File: config.mk
export PLATFORM = asap7
export DESIGN_NAME = misaligned_load_merger
export DESIGN_NICKNAME = d
export VERILOG_FILES = /design/src/rtl/misaligned_load_merger.sv
export SDC_FILE = /design/constraint.sdc
export NUM_CORES = 1
export LEC_CHECK = 0
export BUFFER_PORTS_ARGS = -buffer_cell BUFx2_ASAP7_75t_R
export CORE_ASPECT_RATIO = 1.5
export CORE_MARGIN = 3
export CORE_UTILIZATION = 30
export CORNER = BC
export DETAILED_ROUTE_END_ITERATION = 8
export SLEW_MARGIN = 5
export SYNTH_ARGS = -nofsm -noshare
export SYNTH_HDL_FRONTEND = slang
export SYNTH_SLANG_ARGS = --single-unit
File: constraint.sdc
# times in ps, capacitances in fF
create_clock -name clk -period 500 [get_ports clk]
set_input_delay 50 -clock clk [delete_from_list [all_inputs] [get_ports clk]]
set_output_delay 50 -clock clk [all_outputs]
set_load 1 [all_outputs]
File: src/rtl/misaligned_load_merger.sv
// Load sequencer between the core memory stage and a single-ported word RAM.
// Word-crossing loads take two reads; the words are merged, aligned and extended.
module misaligned_load_merger #(
  parameter int ADDR_W = 10
) (
  input  logic              clk,
  input  logic              rst_n,
  input  logic              req_valid,
  output logic              req_ready,
  input  logic [31:0]       req_addr,
  input  logic [2:0]        req_funct3,
  output logic              mem_re,
  output logic [ADDR_W-1:0] mem_addr,
  input  logic [31:0]       mem_rdata,
  output logic              rsp_valid,
  output logic [31:0]       rsp_data,
  output logic              rsp_split
);

  typedef enum logic [2:0] {
    S_IDLE  = 3'd0,
    S_RD_LO = 3'd1,
    S_RD_HI = 3'd2,
    S_WAIT  = 3'd3,
    S_RESP  = 3'd4
  } state_t;

  state_t            state_q, state_d;
  logic [1:0]        off_q, off_d;
  logic [ADDR_W-1:0] word_q, word_d;
  logic [2:0]        f3_q, f3_d;
  logic              split_q, split_d;
  logic [31:0]       lo_q, lo_d;
  logic              mem_re_q, mem_re_d;
  logic [ADDR_W-1:0] mem_addr_q, mem_addr_d;
  logic              rsp_valid_q, rsp_valid_d;
  logic [31:0]       rsp_data_q, rsp_data_d;
  logic              rsp_split_q, rsp_split_d;

  logic              split_req;
  logic [63:0]       merged;
  logic [63:0]       merged_sh;
  logic [31:0]       result;
  logic              unused_addr_hi;

  assign unused_addr_hi = ^req_addr[31:ADDR_W+2];

  // A load crosses a word only when its last byte lands past byte 3.
  always_comb begin
    split_req = 1'b0;
    case (req_funct3)
      3'b000, 3'b100: split_req = 1'b0;
      3'b001, 3'b101: split_req = (req_addr[1:0] == 2'd3);
      default:        split_req = (req_addr[1:0] != 2'd0);
    endcase
  end

  always_comb begin
    merged    = split_q ? {mem_rdata, lo_q} : {32'h0, mem_rdata};
    merged_sh = merged >> {off_q, 3'b000};
    result    = merged_sh[31:0];
    case (f3_q)
      3'b000:  result = {{24{merged_sh[7]}}, merged_sh[7:0]};
      3'b100:  result = {24'h0, merged_sh[7:0]};
      3'b001:  result = {{16{merged_sh[15]}}, merged_sh[15:0]};
      3'b101:  result = {16'h0, merged_sh[15:0]};
      default: result = merged_sh[31:0];
    endcase
  end

  always_comb begin
    state_d    = state_q;
    off_d      = off_q;
    word_d     = word_q;
    f3_d       = f3_q;
    split_d    = split_q;
    lo_d       = lo_q;
    mem_addr_d = mem_addr_q;
    rsp_data_d = rsp_data_q;
    case (state_q)
      S_IDLE: begin
        if (req_valid) begin
          state_d    = S_RD_LO;
          off_d      = req_addr[1:0];
          word_d     = req_addr[ADDR_W+1:2];
          f3_d       = req_funct3;
          split_d    = split_req;
          mem_addr_d = req_addr[ADDR_W+1:2];
        end
      end
      S_RD_LO: begin
        if (split_q) begin
          state_d    = S_RD_HI;
          mem_addr_d = word_q + 1'b1;
        end else begin
          state_d    = S_WAIT;
        end
      end
      S_RD_HI: begin
        lo_d    = mem_rdata;
        state_d = S_WAIT;
      end
      S_WAIT: begin
        rsp_data_d = result;
        state_d    = S_RESP;
      end
      S_RESP:  state_d = S_IDLE;
      default: state_d = S_IDLE;
    endcase
    // Outputs are registered, so they are decoded from the state being entered.
    mem_re_d    = (state_d == S_RD_LO) || (state_d == S_RD_HI);
    rsp_valid_d = (state_d == S_RESP);
    rsp_split_d = (state_d == S_RESP) && split_q;
  end

  always_ff @(posedge clk or negedge rst_n) begin
    if (!rst_n) begin
      state_q     <= S_IDLE;
      off_q       <= '0;
      word_q      <= '0;
      f3_q        <= '0;
      split_q     <= 1'b0;
      lo_q        <= '0;
      mem_re_q    <= 1'b0;
      mem_addr_q  <= '0;
      rsp_valid_q <= 1'b0;
      rsp_data_q  <= '0;
      rsp_split_q <= 1'b0;
    end else begin
      state_q     <= state_d;
      off_q       <= off_d;
      word_q      <= word_d;
      f3_q        <= f3_d;
      split_q     <= split_d;
      lo_q        <= lo_d;
      mem_re_q    <= mem_re_d;
      mem_addr_q  <= mem_addr_d;
      rsp_valid_q <= rsp_valid_d;
      rsp_data_q  <= rsp_data_d;
      rsp_split_q <= rsp_split_d;
    end
  end

  assign req_ready = (state_q == S_IDLE);
  assign mem_re    = mem_re_q;
  assign mem_addr  = mem_addr_q;
  assign rsp_valid = rsp_valid_q;
  assign rsp_data  = rsp_data_q;
  assign rsp_split = rsp_split_q;

endmodule

File: asap7_excerpts/config.mk
# Excerpt of asap7/config.mk
# The design's config.mk overrides what is set with ?=.
export DONT_USE_CELLS          = *x1p*_ASAP7* *xp*_ASAP7*
export DONT_USE_CELLS          += SDF* ICG*
export IO_PLACER_H             ?= M4
export IO_PLACER_V             ?= M5
export PLACE_DENSITY ?= 0.60
export MIN_ROUTING_LAYER       ?= M2
export MIN_CLK_ROUTING_LAYER   ?= M4
export MAX_ROUTING_LAYER       ?= M7
File: asap7_excerpts/tech.lef
# Excerpt of asap7/lef/asap7_tech_1x_201209.lef
LAYER M2
  TYPE ROUTING ;
  DIRECTION HORIZONTAL ;
  WIDTH 0.018 ;
  PITCH 0.045 0.036 ;
END M2
LAYER M3
  TYPE ROUTING ;
  DIRECTION VERTICAL ;
  PITCH 0.036 ;
  WIDTH 0.018 ;
END M3
LAYER M4
  TYPE ROUTING ;
  DIRECTION HORIZONTAL ;
  PITCH 0.048 ;
  WIDTH 0.024 ;
END M4
LAYER M5
  TYPE ROUTING ;
  DIRECTION VERTICAL ;
  PITCH 0.048 ;
  WIDTH 0.024 ;
END M5
LAYER M6
  TYPE ROUTING ;
  DIRECTION HORIZONTAL ;
  PITCH 0.064 ;
  WIDTH 0.032 ;
END M6
LAYER M7
  TYPE ROUTING ;
  DIRECTION VERTICAL ;
  PITCH 0.064 ;
  WIDTH 0.032 ;
  TYPE ROUTING ;
  DIRECTION VERTICAL ;
END M7
# Excerpt of asap7/lef/asap7sc7p5t_28_R_1x_220121a.lef
SITE asap7sc7p5t
  CLASS CORE ;
  SIZE 0.054 BY 0.270 ;
END asap7sc7p5t
File: asap7_excerpts/setRC.tcl
# Excerpt of asap7/setRC.tcl
# kohm/um and fF/um, for estimates until the routed wires are extracted.
set_layer_rc -layer M2 -resistance 4.62311E-02 -capacitance 1.84542E-01
set_layer_rc -layer M3 -resistance 3.63251E-02 -capacitance 1.53955E-01
set_layer_rc -layer M4 -resistance 2.03083E-02 -capacitance 1.89434E-01
set_layer_rc -layer M5 -resistance 1.93005E-02 -capacitance 1.71593E-01
set_layer_rc -layer M6 -resistance 1.18619E-02 -capacitance 1.76146E-01
set_layer_rc -layer M7 -resistance 1.25311E-02 -capacitance 1.47030E-01
set_wire_rc -signal -resistance 3.23151E-02 -capacitance 1.73323E-01
set_wire_rc -clock -resistance 5.13971E-02 -capacitance 1.44549E-01
File: asap7_excerpts/cells.lib
/* Excerpt of the cell library that the flow read, with its values unchanged. It holds, for a
   selection of cell families, the type with the most total area after synthesis of run 1. Some
   cells of the worst setup path after layout of run 1 are included. Delay tables are given for some
   arcs of that path, cut to the rows and columns near its slews and loads. Of an arc's conditions,
   only those that set its delay on the path are kept. The other tables are samples, cut to their
   first index points. All files have the units and conditions of the first. Other cells, attributes
   and tables are omitted. */
/* asap7/lib/NLDM/asap7sc7p5t_AO_RVT_FF_nldm_211120.lib.gz */
library (asap7sc7p5t_AO_RVT_FF_nldm_211120) {
  delay_model : table_lookup;
  capacitive_load_unit (1,ff);
  leakage_power_unit : "1pW";
  time_unit : "1ps";
  voltage_unit : "1V";
  nom_temperature : 0;
  nom_voltage : 0.77;
  operating_conditions (PVT_0P77V_0C) {
    process : 1;
    temperature : 0;
    voltage : 0.77;
  }
  lu_table_template (delay_template_7x7_x1) {
    variable_1 : input_net_transition;
    variable_2 : total_output_net_capacitance;
  }
  power_lut_template (power_template_7x7_x1) {
    variable_1 : input_transition_time;
    variable_2 : total_output_net_capacitance;
  }
  cell (AO21x1_ASAP7_75t_R) {
    area : 0.08748;
    leakage_power () {
      value : 82.0151;
    }
    pin (Y) {
      direction : output;
      function : "(A1 * A2) + (B)";
      internal_power () {
        related_pin : "B";
        when : "(!A1 * !A2)";
        rise_power (power_template_7x7_x1) {
          index_1 ("5, 10, 20");
          index_2 ("0.72, 1.44");
          values ( \
            "0.124563, 0.130423", \
            "0.118582, 0.123404", \
            "0.11508, 0.119451" \
          );
        }
      }
    }
    pin (A1) {
      direction : input;
      capacitance : 0.620008;
    }
    pin (A2) {
      direction : input;
      capacitance : 0.634173;
    }
    pin (B) {
      direction : input;
      capacitance : 0.634463;
    }
  }
  cell (AOI22x1_ASAP7_75t_R) {
    area : 0.1458;
    pin (Y) {
      direction : output;
      function : "(!A1 * !B1) + (!A1 * !B2) + (!A2 * !B1) + (!A2 * !B2)";
      timing () {
        related_pin : "B1";
        timing_sense : negative_unate;
        timing_type : combinational;
        when : "(!A1 * A2 * B2)";
        cell_rise (delay_template_7x7_x1) {
          index_1 ("40, 80");
          index_2 ("0.72, 1.44");
          values ( \
            "15.7451, 18.2002", \
            "20.14, 23.2298" \
          );
        }
      }
    }
    pin (A1) {
      direction : input;
      capacitance : 1.19891;
    }
    pin (A2) {
      direction : input;
      capacitance : 1.33496;
    }
    pin (B1) {
      direction : input;
      capacitance : 1.10319;
    }
    pin (B2) {
      direction : input;
      capacitance : 1.24856;
    }
  }
}
/* asap7/lib/NLDM/asap7sc7p5t_INVBUF_RVT_FF_nldm_220122.lib.gz */
library (asap7sc7p5t_INVBUF_RVT_FF_nldm_211120) {
  lu_table_template (delay_template_7x7_x1) {
    variable_1 : input_net_transition;
    variable_2 : total_output_net_capacitance;
  }
  cell (BUFx3_ASAP7_75t_R) {
    area : 0.08748;
    pin (Y) {
      direction : output;
      function : "A";
      timing () {
        related_pin : "A";
        timing_sense : positive_unate;
        timing_type : combinational;
        cell_fall (delay_template_7x7_x1) {
          index_1 ("10, 20, 40, 80");
          index_2 ("11.52, 23.04, 46.08");
          values ( \
            "22.91, 31.9999, 49.9048", \
            "26.0084, 35.091, 52.977", \
            "30.9357, 40.0614, 57.9568", \
            "37.8172, 47.0131, 64.9496" \
          );
        }
      }
    }
    pin (A) {
      direction : input;
      capacitance : 0.693513;
    }
  }
  cell (INVx2_ASAP7_75t_R) {
    area : 0.05832;
    pin (Y) {
      direction : output;
      function : "!A";
      timing () {
        related_pin : "A";
        timing_sense : negative_unate;
        timing_type : combinational;
        cell_rise (delay_template_7x7_x1) {
          index_1 ("80, 160");
          index_2 ("11.52, 23.04, 46.08");
          values ( \
            "40.8575, 59.4439, 89.9515", \
            "55.3843, 80.322, 117.479" \
          );
        }
      }
    }
    pin (A) {
      direction : input;
      capacitance : 1.32045;
    }
  }
}
/* asap7/lib/NLDM/asap7sc7p5t_OA_RVT_FF_nldm_211120.lib.gz */
library (asap7sc7p5t_OA_RVT_FF_nldm_211120) {
  cell (OA211x2_ASAP7_75t_R) {
    area : 0.11664;
    leakage_power () {
      value : 109.87;
    }
    pin (Y) {
      direction : output;
      function : "(A1 * B * C) + (A2 * B * C)";
    }
    pin (A1) {
      direction : input;
      capacitance : 0.541166;
    }
    pin (A2) {
      direction : input;
      capacitance : 0.570419;
    }
    pin (B) {
      direction : input;
      capacitance : 0.437017;
    }
    pin (C) {
      direction : input;
      capacitance : 0.447261;
    }
  }
}
/* asap7/lib/NLDM/asap7sc7p5t_SIMPLE_RVT_FF_nldm_211120.lib.gz */
library (asap7sc7p5t_SIMPLE_RVT_FF_nldm_250407) {
  lu_table_template (delay_template_7x7) {
    variable_1 : input_net_transition;
    variable_2 : total_output_net_capacitance;
  }
  cell (AND4x1_ASAP7_75t_R) {
    area : 0.10206;
    pin (Y) {
      direction : output;
      function : "(A * B * C * D)";
      timing () {
        related_pin : "A";
        timing_sense : positive_unate;
        timing_type : combinational;
        cell_rise (delay_template_7x7) {
          index_1 ("80, 160");
          index_2 ("0.72, 1.44");
          values ( \
            "32.1184, 34.9977", \
            "40.0788, 43.1041" \
          );
        }
      }
    }
    pin (A) {
      direction : input;
      capacitance : 0.65759;
    }
    pin (B) {
      direction : input;
      capacitance : 0.613859;
    }
    pin (C) {
      direction : input;
      capacitance : 0.612111;
    }
    pin (D) {
      direction : input;
      capacitance : 0.630056;
    }
  }
  cell (OR4x1_ASAP7_75t_R) {
    area : 0.10206;
    pin (Y) {
      direction : output;
      function : "(A) + (B) + (C) + (D)";
      timing () {
        related_pin : "B";
        timing_sense : positive_unate;
        timing_type : combinational;
        cell_rise (delay_template_7x7) {
          index_1 ("5, 10, 20");
          index_2 ("2.88, 5.76, 11.52");
          values ( \
            "16.5722, 24.1925, 39.3185", \
            "18.0768, 25.705, 40.8395", \
            "20.3366, 27.9845, 43.1269" \
          );
        }
      }
    }
    pin (A) {
      direction : input;
      capacitance : 0.65693;
    }
    pin (B) {
      direction : input;
      capacitance : 0.613645;
    }
    pin (C) {
      direction : input;
      capacitance : 0.612334;
    }
    pin (D) {
      direction : input;
      capacitance : 0.630443;
    }
  }
}
/* asap7/lib/NLDM/asap7sc7p5t_SEQ_RVT_FF_nldm_220123.lib */
library (asap7sc7p5t_SEQ_RVT_FF_nldm_220123) {
  lu_table_template (delay_template_7x7) {
    variable_1 : input_net_transition;
    variable_2 : total_output_net_capacitance;
  }
  power_lut_template (passive_power_template_7x1) {
    variable_1 : input_transition_time;
  }
  cell (DFFASRHQNx1_ASAP7_75t_R) {
    area : 0.37908;
    leakage_power () {
      value : 190.671;
    }
    pin (QN) {
      direction : output;
      function : "IQN";
      timing () {
        related_pin : "CLK";
        timing_sense : non_unate;
        timing_type : rising_edge;
        cell_fall (delay_template_7x7) {
          index_1 ("10, 20");
          index_2 ("0.72, 1.44, 2.88");
          values ( \
            "38.0546, 41.9779, 48.2945", \
            "40.8568, 44.7739, 51.0991" \
          );
        }
      }
    }
    pin (CLK) {
      direction : input;
      capacitance : 0.503152;
      internal_power () {
        when : "(!D * !RESETN * !SETN * !QN)";
        rise_power (passive_power_template_7x1) {
          index_1 ("5, 10");
          values ( \
            "0.3345, 0.32966" \
          );
        }
      }
    }
    pin (D) {
      direction : input;
      capacitance : 0.623429;
    }
    pin (RESETN) {
      direction : input;
      capacitance : 0.802909;
    }
    pin (SETN) {
      direction : input;
      capacitance : 1.16446;
    }
    ff (IQN,IQNN) {
      clear : "!SETN";
      clocked_on : "CLK";
      next_state : "!D";
      preset : "!RESETN";
    }
  }
}
; Cells and area after synthesis of run 1, for the excerpt's cell types
[synth_cells_by_type]
columns = cell, count, area_um2
row1 = DFFASRHQNx1, 95, 36.013
row2 = AO21x1, 103, 9.010
row3 = OA211x2, 40, 4.666
row4 = AOI22x1, 24, 3.499
row5 = OR4x1, 3, 0.306
row6 = AND4x1, 2, 0.204
row7 = INVx2, 2, 0.117
row8 = BUFx3, 1, 0.087
row9 = types not in the excerpt (21), 378, 31.974
row10 = all cells, 648, 85.876

; Slew, load and delay along the final worst setup path of run 1
; Extracted parasitics: loads include the wires, and delays are computed at the effective capacitance, not at the whole load.
[layout_path_start]
kind = reg-to-reg
launch_clk_at_ps = 49.6
[layout_arcs]
columns = cell, arc, edge_in_out, wire_delay_in_ps, in_slew_ps, fanout, output_load_fF, arc_delay_ps
row1 = DFFASRHQNx1, CLK->QN, rise->fall, 0.0, 19.2, 1, 0.78, 41.0
row2 = BUFx3, A->Y, fall->fall, 0.1, 14.5, 56, 44.02, 38.7
row3 = INVx2, A->Y, fall->rise, 5.1, 88.3, 35, 30.11, 65.2
row4 = AND4x1, A->Y, rise->rise, 2.0, 112.6, 1, 0.70, 35.3
row5 = OR4x1, B->Y, rise->rise, 0.1, 11.7, 3, 3.47, 19.8
row6 = AOI221x1, A1->Y, rise->fall, 0.5, 24.0, 2, 1.92, 23.1
row7 = BUFx3, A->Y, fall->fall, 0.1, 40.5, 15, 19.11, 32.9
row8 = AOI22x1, B1->Y, fall->rise, 8.1, 46.4, 1, 0.69, 16.3
[layout_path_end]
arrival_time_ps = 337.7
t_required_ps = 535.3
slack_ps = 197.6

==> results of run 1 <==
## worst max-delay path: stages, from the launching register on
cell	delay [ps]
DFFASRHQNx1	41
BUFx3	39
INVx2	65
AND4x1	35
OR4x1	20
AOI221x1	23
BUFx3	33
AOI22x1	16
## logic make-up after synthesis
family | after synthesis
AOI/OAI and AO/OA | 230
and+or+nand+nor | 196
other | 1
DFF | 95
xor gates and xnor gates | 4
buffers and inverters | 122
## stage by stage
| stage | total power, mW | hold slack, ps | utilization [%] |
|---|---|---|---|
| floorplan | 1.665 | 33.10 | - |
| global placement | 1.832 | 38.50 | 35.14 |
| detailed placement | 1.838 | 38.67 | 35.14 |
| CTS | 1.991 | 6.881 | 35.64 |
| global route | 2.069 | 5.644 | 35.64 |
| finish | 1.975 | 9.892 | 35.64 |
## Yosys cell counts (3+ instances only)
cell and instances:
NOR2x1 51, OA21x2 26, AO21x1 103, OR3x1 28
INVx1 69, AND3x1 13, BUFx2 46, AO221x1 11
AND2x2 44, NAND2x1 53, AOI22x1 24, DFFASRHQNx1 95
OA22x2 3, OA211x2 40, AOI21x1 19, OR4x1 3
## how the worst max path moves through the flow
stage / from / endpoint / slack (ps) / cells after the start
6_report: split_q$_DFFE_PN0P_ / rsp_data[28]$_DFFE_PN0P_ / 198 / 7
5_1_grt: split_q$_DFFE_PN0P_ / rsp_data[22]$_DFFE_PN0P_ / 182 / 7
4_1_cts: split_q$_DFFE_PN0P_ / rsp_data[20]$_DFFE_PN0P_ / 193 / 7
3_5_place_dp: split_q$_DFFE_PN0P_ / rsp_data[20]$_DFFE_PN0P_ / 197 / 7
3_3_place_gp: split_q$_DFFE_PN0P_ / rsp_data[22]$_DFFE_PN0P_ / 195 / 7
2_1_floorplan: off_q[0]$_DFFE_PN0P_ / rsp_data[20]$_DFFE_PN0P_ / 264 / 8
## placed cells by master (no fill, tap or decap), drive strengths merged, types with 28 or more instances in the layout
cell,n
AND2,44
AO21,103
INV,75
DFFASRHQN,95
TIEHI,95
BUF,113
OA211,40
NAND2,53
OR3,28
NOR2,51
## cell type report
cell class	instances	area, µm²	share of cell area [%]
Clock inverter	3	0.2479	0.2494
Multi-Input combinational cell	430	42.63	42.89
Timing Repair Buffer	102	7.596	7.643
Tap cell	150	4.374	4.401
Sequential cell	95	36.01	36.23
Inverter	72	3.208	3.227
Clock buffer	11	1.166	1.174
Tie cell	95	4.155	4.181
## report_power, final
group	leakage, nW	internal, mW	switching (mW)
logic	34.4	0.605	0.582
clock network	1.06	0.0584	0.0967
registers	11.1	0.498	0.135
## flip-flops by register name (all words and copies together) (netlist names)
name and flops:
f3_q 3, lo_q 32, mem_addr 10, mem_re 1, off_q 2, rsp_data 32, rsp_split 1, rsp_valid 1
split_q 1, state_q 2, word_q 10
## metal layers
| layer | vias up | part of all wire [%] | track usage, % |
|---|---|---|---|
| M7 | - | 0 | 0 |
| M6 | 0 | 0 | 0 |
| M3 | 256 | 43 | 8.456 |
| M5 | 0 | 6.6 | 2.515 |
| M2 | 3395 | 41 | 10.53 |
| M4 | 59 | 10 | 2.304 |
| M1 | 2414 | - | - |
==> results.md, run 1 <==
- Area of the mapped netlist: 85.88 µm²
- R2R setup slack: 198 ps
- # setup viols final: 0
- Critical path fanouts, max: 56
- Top cell type's share of synthesized area: 41.94%
- Fin nets: 875
- Final Cell Area: 99.39 µm²
- Grt ovf: 0
- Min-delay src: req_addr[4]
- Clock Sink Count: 95
- Unrepaired setup endpoints after global routing: no
- Length in cells of the worst reg-to-reg path: 7
- Largest net degree at the start of global routing: 68
- Buffers on Ports: 95
- Reg2reg end: rsp_data[28]$_DFFE_PN0P_
- Power Dens Cells: 19,870 mW/mm²
- Final worst slack: 197.6 ps
- GPL Wtd Cong: 0.5372
- Dpl hpwl: 1583 µm
- Die H: 26.72 µm
- LEAKAGE: 46.53 nW
- Routed length per instance: 2.180 µm
- Seq/Total Area, Yosys: 41.94%
- CTS Root Cell: BUFx4
- Place WS: 197.5 ps
- Maximum vdd drop: 3.657 mV
- Synthesis warning total: 1
- Dominant cells by area after synthesis: DFFASRHQNx1, AO21x1, OA211x2
- Worst Setup Start Kind: register
- Kind of critical path: register to register
- Placed cell count: 944
- Final Hold Fails: 0
- Share of cells above drive strength 1: 29.70%
- M4 WL: 210 µm
- Area share of fa/ha/maj cells after synthesis: 0%
- CTS clk-pin slew, worst paths: 22 ps
- CTS tree: built
- Worst hold path depth: 2
- First-pass GRT wire length: 3198 µm
- Die footprint: 529.5 µm²
- Clk_skew: 3.664 ps
- Post-synthesis compound-gate area fraction: 28.83%
- Post-DP Area: 97.98 µm²
- Drt via density: 6.392
- Maxcap violations: 0
- Post-CTS setup repair buffer count: 0
- First-pass DRT Iterations: 4
- Post-synthesis xor/xnor area fraction: 0.7470%
- Post-CTS Hold Fix Bufs: 0
- 1st-iter DRT viols: 146
- Worst r2r src: split_q$_DFFE_PN0P_
- Critical Path RT: 535 ps
- Num rows: 75
- Post-Route WL: 2088 µm
- Final Non-Filler Cells: 958
- Number of fillers in the final layout: 1,443
- DR DRC count: 0
- CTS Buffer Depth: 2
- Antenna Nets Post-Route: 0
- Outcome: finished, final reports clean
- Setup_tns: 0 ps
- I/O pin cnt: 116
- Worst Hold Class: primary input to register
- Later-pin clock latency in the skew report: 51 ps
- M3 wire length: 892 µm
- Die W: 19.81 µm
- Main combinational cell family by area after synthesis: compound AO/OA/AOI/OAI gates
- Vias in the first global route: 5,651
- TritonCTS buffer count: 9
- Core box area: 278.8 µm²
- Seq cells post-synth: 95
- Period utilisation layout: 60.48%
- Arr. time, crit path: 338 ps
- Area Growth Syn to Fin: 15.74%
- Synth Flop Type: DFFASRHQNx1
- Crit. End Element: register
- WHS Endpoint: word_q[2]$_DFFE_PN0P_
- Initial Util: 30.80%
- DR vias: 6,124
- Tot GR Track Use: 4.812%
- Simple-gate area share of the yosys netlist: 20.05%
- Peak Freq: 3.307 GHz
- Mapped Cells: 648
- # diodes: 0
- Post_cts resized: 0
- Post-route minimum period: 302.4 ps
- H-tree Lvls: 3
- Max Slew Vio Count: 0
- Unique masters post-synth: 29
- Post-synth top area cell: DFFASRHQNx1
- Asr flop ratio synth: 100.0%
- Max-slew headroom: 27.10%
- Average size of a mapped cell: 0.1325 µm²
- Worst-Margin Slew: 233.3 ps
- Routed M2 length: 848 µm
Note: power is estimated with default switching activity, not from simulation.
==> run 2: changes to the inputs <==
Clock period 500 ps to 275 ps, I/O delays scaled along.
==> run 2 against run 1 <==
Wire length shrank 1.3%. Hold slack got worse by 7.7 ps. Sequential cell count unchanged. Largest power group unchanged. Maximum frequency up 23%. Clock power increased by 94%. Sequential power increased by 80%. First-iteration DRC count is 21% higher. Critical path type unchanged. Critical path depth stayed put.
==> results.md, run 2 (synthesized netlist as in run 1, its figures left out) <==
- Core box area: 278.8 µm² (unchanged)
- Final worst slack: 29.54 ps (-168.0 ps)
- Combinational Power Share: 60.5% (+0.4 points)
- Routed length per instance: 1.941 µm (-11%)
- LEAKAGE: 52.10 nW (+12%)
- Maximum vdd drop: 6.663 mV (+82%)
- CP peak stage delay: 67 ps (+2 ps)
- Maxcap violations: 0 (unchanged)
- Buffers on Ports: 95 (unchanged)
- Seq pwr share: 31.3% (-0.7 points)
- Fin nets: 977 (+12%)
- Most Frequent Cell on Critical Path: AO21x1
- Worst Hold Class: primary input to async pin
- Largest net degree at the start of global routing: 49 (-28%)
- Clk_skew: 3.635 ps (-0.02828 ps)
- Die H: 26.72 µm (unchanged)
- # diodes: 0 (unchanged)
- Post-CTS setup repair buffer count: 0 (unchanged)
- CTS tree: built
- 1st-iter DRT viols: 177 (+21%)
- Power Internal: 2.140 mW (+84%)
- Period utilisation layout: 89.26% (+29 points)
- Crit path cell chain: BUFx6f -> BUFx3 -> AND2x2 -> AO21x1 -> AO21x1 -> OA211x2 -> AO21x1
- Slowest CP cell: DFFASRHQNx1
- DR DRC count: 0 (unchanged)
- Crit. End Element: register
- Clock power share: 8.2% (+0.4 points)
- Commonest non-fill, non-tap cell in the layout: BUFx2
- CTS Buffer Depth: 2 (unchanged)
- Grt ovf: 0 (unchanged)
- # setup viols final: 0 (unchanged)
- Routed M2 length: 866 µm (+2.1%)
- Dpl hpwl: 1617 µm (+2.1%)
- Power Dens Cells: 33,940 mW/mm² (+71%)
- Most frequent cells in the layout: BUFx2, AO21x1, DFFASRHQNx1, TIEHIx1, INVx1
- M4 WL: 208 µm (-0.95%)
- CTS Root Cell: BUFx4
- Later-pin clock latency in the skew report: 52 ps (about the same)
- Die footprint: 529.5 µm² (unchanged)
- Post-Route WL: 2061 µm (-1.3%)
- Critical Path RT: 323 ps (-212 ps)
- First-pass GRT wire length: 3205 µm (+0.22%)
- Final Hold Fails: 0 (unchanged)
- Drt via density: 6.044 (-5.4%)
- Outcome: finished, final reports clean
- DR vias: 6,419 (+4.8%)
- Post-route minimum period: 245.5 ps (-56.96 ps)
- Worst-Margin Slew: 132.8 ps (-100.5 ps)
- Max-slew headroom: 58.50% (+31 points)
- Kind of critical path: register to register
- Max Slew Vio Count: 0 (unchanged)
- TritonCTS buffer count: 9 (unchanged)
- R2R setup slack: 30 ps (-168 ps)
- Peak Freq: 4.074 GHz (+23%)
- Highest Signal Layer: M5
- CTS clk-pin slew, worst paths: 23 ps (about the same)
- First-pass DRT Iterations: 3 (-1)
- I/O pin cnt: 116 (unchanged)
- Antenna Nets Post-Route: 0 (unchanged)
- Vias in the first global route: 6,009 (+6.3%)
- Switching Fraction: 41.50% (+0.32 points)
- Buf/Inv on CP: 2 (-1)
- Unrepaired setup endpoints after global routing: no
- GPL Wtd Cong: 0.5442 (+1.3%)
- Sw Pwr: 1.518 mW (+87%)
- Final core occ: 38.66% (+3.0 points)
- Setup_tns: 0 ps (unchanged)
- Place WS: 33.75 ps (-163.7 ps)
- Share of cells above drive strength 1: 37.72% (+8.0 points)
- Worst Setup Start Kind: register
- Tot GR Track Use: 4.778% (-0.035 points)
- H-tree Lvls: 3 (unchanged)
- Num rows: 75 (unchanged)
- Initial Util: 30.80% (unchanged)
- Worst path top cell family by delay: compound AO/OA/AOI/OAI gates
- Die W: 19.81 µm (unchanged)
- Clock Sink Count: 95 (unchanged)
- Number of fillers in the final layout: 1,465 (+1.5%)
- M3 wire length: 879 µm (-1.5%)
- Arr. time, crit path: 293 ps (-44 ps)
- Area Growth Syn to Fin: 25.54%
- Critical path fanouts, max: 46 (-18%)
[run 2: stage by stage]
step	power, mW	std cells	hold slack [ps]	area (µm²)
2_1_floorplan	3.027	742	10.60	89.99
3_3_place_gp	3.358	961	38.51	99.81
3_5_place_dp	3.370	961	38.68	99.81
4_1_cts	3.691	1060	0.4456	107.7
5_1_grt	3.830	1062	0.1288	107.8
6_report	3.659	1062	2.186	107.8
[run 2: final timing paths]
check,end,start,cells past startpoint
worst max-delay path,rsp_data[4]$_DFFE_PN0P_,off_q[0]$_DFFE_PN0P_,7
worst min-delay path,mem_addr[4]$_DFFE_PN0P_,rst_n,2
worst max register to register,rsp_data[4]$_DFFE_PN0P_,off_q[0]$_DFFE_PN0P_,7
worst min register to register,rsp_data[28]$_DFFE_PN0P_,rsp_data[28]$_DFFE_PN0P_,1
max in group asynchronous,rsp_data[14]$_DFFE_PN0P_,rst_n,3
min in group clk,lo_q[11]$_DFFE_PN0P_,mem_rdata[11],3
[run 2: cell type report]
cell class | count | area (µm²) | area share (%)
clock inverter | 7 | 0.8748 | 0.8115
sequential | 95 | 36.01 | 33.41
inverter | 72 | 3.208 | 2.975
timing repair buffer | 204 | 15.63 | 14.50
tap | 150 | 4.374 | 4.057
clock buffer | 9 | 0.9185 | 0.8520
tie | 95 | 4.155 | 3.854
multi-input combinational | 430 | 42.63 | 39.55
[run 2: metal layers]
metal / vias up / global-route usage, %
M1: 2620 / -
M2: 3497 / 10.70
M3: 248 / 8.467
M4: 54 / 2.378
M5: 0 / 2.020
M6: 0 / 0
M7: - / 0
[run 2: power by group through the flow]
stage | logic, mW | clock network (mW) | registers (mW)
4_1_cts | 2.24 | 0.307 | 1.15
2_1_floorplan | 1.91 | 0 | 1.12
3_3_place_gp | 2.19 | 0 | 1.16
3_5_place_dp | 2.20 | 0 | 1.17
6_report | 2.21 | 0.301 | 1.14
5_1_grt | 2.34 | 0.321 | 1.17
[run 2: what timing repair did]
item	CTS	global route
hold endpoints to repair	87	2
hold buffers	83	2
resized for setup	0	0
==> run 3: changes to the inputs <==
Settings changed: BUFFER_PORTS_ARGS -buffer_cell BUFx2_ASAP7_75t_R to not set, CELL_PAD_IN_SITES_DETAIL_PLACEMENT set to 1, CELL_PAD_IN_SITES_GLOBAL_PLACEMENT set to 2, DONT_BUFFER_PORTS set to 1, PLACE_DENSITY_LB_ADDON set to 0.1, SLEW_MARGIN 5 to 20.
==> run 3 against run 2 <==
Global-route usage increased by 0.88 points. First-iteration DRC count decreased by 24%. Register-to-register slack got worse by 18 ps. Cell area decreased by 2.7%. Sequential share of layout area increased by 0.92 points. Setup slack got worse by 18 ps. Sequential cell count unchanged. Die area unchanged. Cell count decreased by 4.0%. Critical path type unchanged.
==> results.md, run 3 (synthesized netlist as in run 1, its figures left out) <==
- Max-slew headroom: 32.34% (-26 points)
- CP peak stage delay: 74 ps (+6 ps)
- Die H: 26.72 µm (unchanged)
- Crit path cell chain: INVx3 -> BUFx6f -> OA21x2 -> OA211x2 -> AO221x1 -> AOI22x1
- First-pass GRT wire length: 3748 µm (+17%)
- Clk_skew: 4.562 ps (+0.9268 ps)
- Die footprint: 529.5 µm² (unchanged)
- Later-pin clock latency in the skew report: 51 ps (about the same)
- GR Layer Usage M2: 12.49% (+1.8 points)
- Power Dens Cells: 36,140 mW/mm² (+6.5%)
- Core box area: 278.8 µm² (unchanged)
- Seq pwr share: 30.3% (-1.0 points)
- Grt ovf: 0 (unchanged)
- Slowest CP cell: DFFASRHQNx1
- H-tree Lvls: 3 (unchanged)
- Commonest non-fill, non-tap cell in the layout: BUFx2
- Num rows: 75 (unchanged)
- Crit. End Element: register
- Reg2reg end: rsp_data[12]$_DFFE_PN0P_
- First-pass DRT Iterations: 4 (+1)
- Critical Path Start: off_q[0]$_DFFE_PN0P_
- Final Hold Fails: 0 (unchanged)
- R2R setup slack: 12 ps (-18 ps)
- Length in cells of the worst reg-to-reg path: 6 (-1)
- Most frequent cells in the layout: BUFx2, AO21x1, DFFASRHQNx1, TIEHIx1, INVx1
- Worst r2r src: off_q[0]$_DFFE_PN0P_
- Final Cell Area: 104.9 µm² (-2.7%)
- Clock power share: 9.6% (+1.4 points)
- Worst path top cell family by delay: compound AO/OA/AOI/OAI gates
- Maxcap violations: 0 (unchanged)
- Peak Freq: 3.796 GHz (-6.8%)
- LEAKAGE: 50.52 nW (-3.0%)
- CTS clk-pin slew, worst paths: 21 ps (-2 ps)
- Routed length per instance: 2.449 µm (+26%)
- Unrepaired setup endpoints after global routing: no
- Switching Fraction: 40.73% (-0.77 points)
- Dpl hpwl: 1772 µm (+9.6%)
- Largest net degree at the start of global routing: 95 (+94%)
- Die W: 19.81 µm (unchanged)
- Arr. time, crit path: 300 ps (+6 ps)
- 1st-iter DRT viols: 135 (-24%)
- TritonCTS buffer count: 9 (unchanged)
- Post-Route WL: 2496 µm (+21%)
- Post-route minimum period: 263.4 ps (+17.99 ps)
- I/O pin cnt: 116 (unchanged)
- Kind of critical path: register to register
- Setup_tns: 0 ps (unchanged)
- Worst Setup Start Kind: register
- Critical path fanouts, max: 40 (-13%)
- Combinational Power Share: 60.1% (-0.4 points)
- Maximum vdd drop: 7.498 mV (+13%)
- GPL Wtd Cong: 0.5387 (-1.0%)
- Drt via density: 6.591 (+9.0%)
- Critical Path RT: 311 ps (-12 ps)
- DR vias: 6,716 (+4.6%)
- Grt M4 use: 2.748% (+0.37 points)
- # setup viols final: 0 (unchanged)
- Vias in the first global route: 6,446 (+7.3%)
- Sw Pwr: 1.544 mW (+1.7%)
- M3 usage: 10.75% (+2.3 points)
- Antenna Nets Post-Route: 0 (unchanged)
- Post-CTS Hold Fix Bufs: 141 (+70%)
- Max Slew Vio Count: 0 (unchanged)
- Outcome: finished, final reports clean
- Area Growth Syn to Fin: 22.17%
- Power Internal: 2.247 mW (+5.0%)
- CTS Buffer Depth: 2 (unchanged)
- Buffers on Ports: 0 (-100%)
- Initial Util: 30.80% (unchanged)
- Post-CTS setup repair buffer count: 0 (unchanged)
- # diodes: 0 (unchanged)
- Busiest layer in global routing: M2
- DR DRC count: 0 (unchanged)
- Crit. path cell count: 6 (-1)
- Clock Sink Count: 95 (unchanged)
- Fin nets: 934 (-4.4%)
- Buf/Inv on CP: 2 (unchanged)
- Period utilisation layout: 95.80% (+6.5 points)
- CP endpoint: rsp_data[12]$_DFFE_PN0P_
- Share of cells above drive strength 1: 34.64% (-3.1 points)
- CTS Root Cell: BUFx4
- Tot GR Track Use: 5.662% (+0.88 points)
- Worst Hold Class: primary input to register
- Worst-Margin Slew: 216.5 ps (+83.71 ps)
- CTS tree: built
- Post-DP Area: 92.48 µm² (-7.3%)
-- run 3: changes by cell type in the layout (fill, tap and decap cells not counted) --
cell          delta
INVx4            -2
BUFx6f           -1
CKINVDCx5p33     -1
INVx5            -3
BUFx12           +2
BUFx3            -3
BUFx2           -39
BUFx8            +4
-- run 3: how the worst min path moves through the flow --
stage                                     to  slack (ps)           from  cells past startpoint
floorplan                f3_q[0]$_DFFE_PN0P_          11          rst_n                      0
global placement    rsp_data[23]$_DFFE_PN0P_          19          rst_n                      0
detailed placement       f3_q[2]$_DFFE_PN0P_          18          rst_n                      0
CTS                     lo_q[31]$_DFFE_PN0P_        0.05  mem_rdata[31]                      3
global route            lo_q[31]$_DFFE_PN0P_         0.4  mem_rdata[31]                      3
finish                   split_q$_DFFE_PN0P_           3  req_funct3[0]                      3
-- run 3: per-stage QoR --
step           power [mW]  setup slack [ps]  hold slack (ps)  std cells  util, %
2_1_floorplan       3.027             39.03            10.60        742        -
3_3_place_gp        3.224             32.93            18.53        862    33.17
3_5_place_dp        3.248             30.30            18.46        862    33.17
4_1_cts             3.822             25.84          0.04658       1019    37.63
5_1_grt             3.967             8.727           0.4306       1019    37.63
6_report            3.792             11.56            3.484       1019    37.63
-- run 3: tightest hold or removal path, delay by kind of cell --
family           cells  cell delay, ps
AND/OR/NAND/NOR      2              28
AO/OA/AOI/OAI        1              12
-- run 3: layer usage --
metal	part of all wire [%]	wire (µm)	up-vias
M5	3.7	92	0
M6	0	0	0
M7	0	0	-
M1	-	-	2534
M3	45	1131	283
M4	10	260	48
M2	41	1013	3851
-- run 3: power by group through the flow --
stage,clock network (mW),registers (mW),logic [mW]
5_1_grt,0.384,1.17,2.41
3_5_place_dp,0,1.17,2.08
2_1_floorplan,0,1.12,1.91
6_report,0.362,1.15,2.28
4_1_cts,0.369,1.15,2.30
3_3_place_gp,0,1.16,2.06
-- run 3: cell type report --
type                       count  area [µm²]
clock buffer                  15       1.983
clock inverter                 1     0.07290
fill                        1750       173.9
inverter                      72       3.208
multi-input combinational    430       42.63
sequential                    95       36.01
tap                          150       4.374
tie                           95       4.155
timing repair buffer         161       12.48
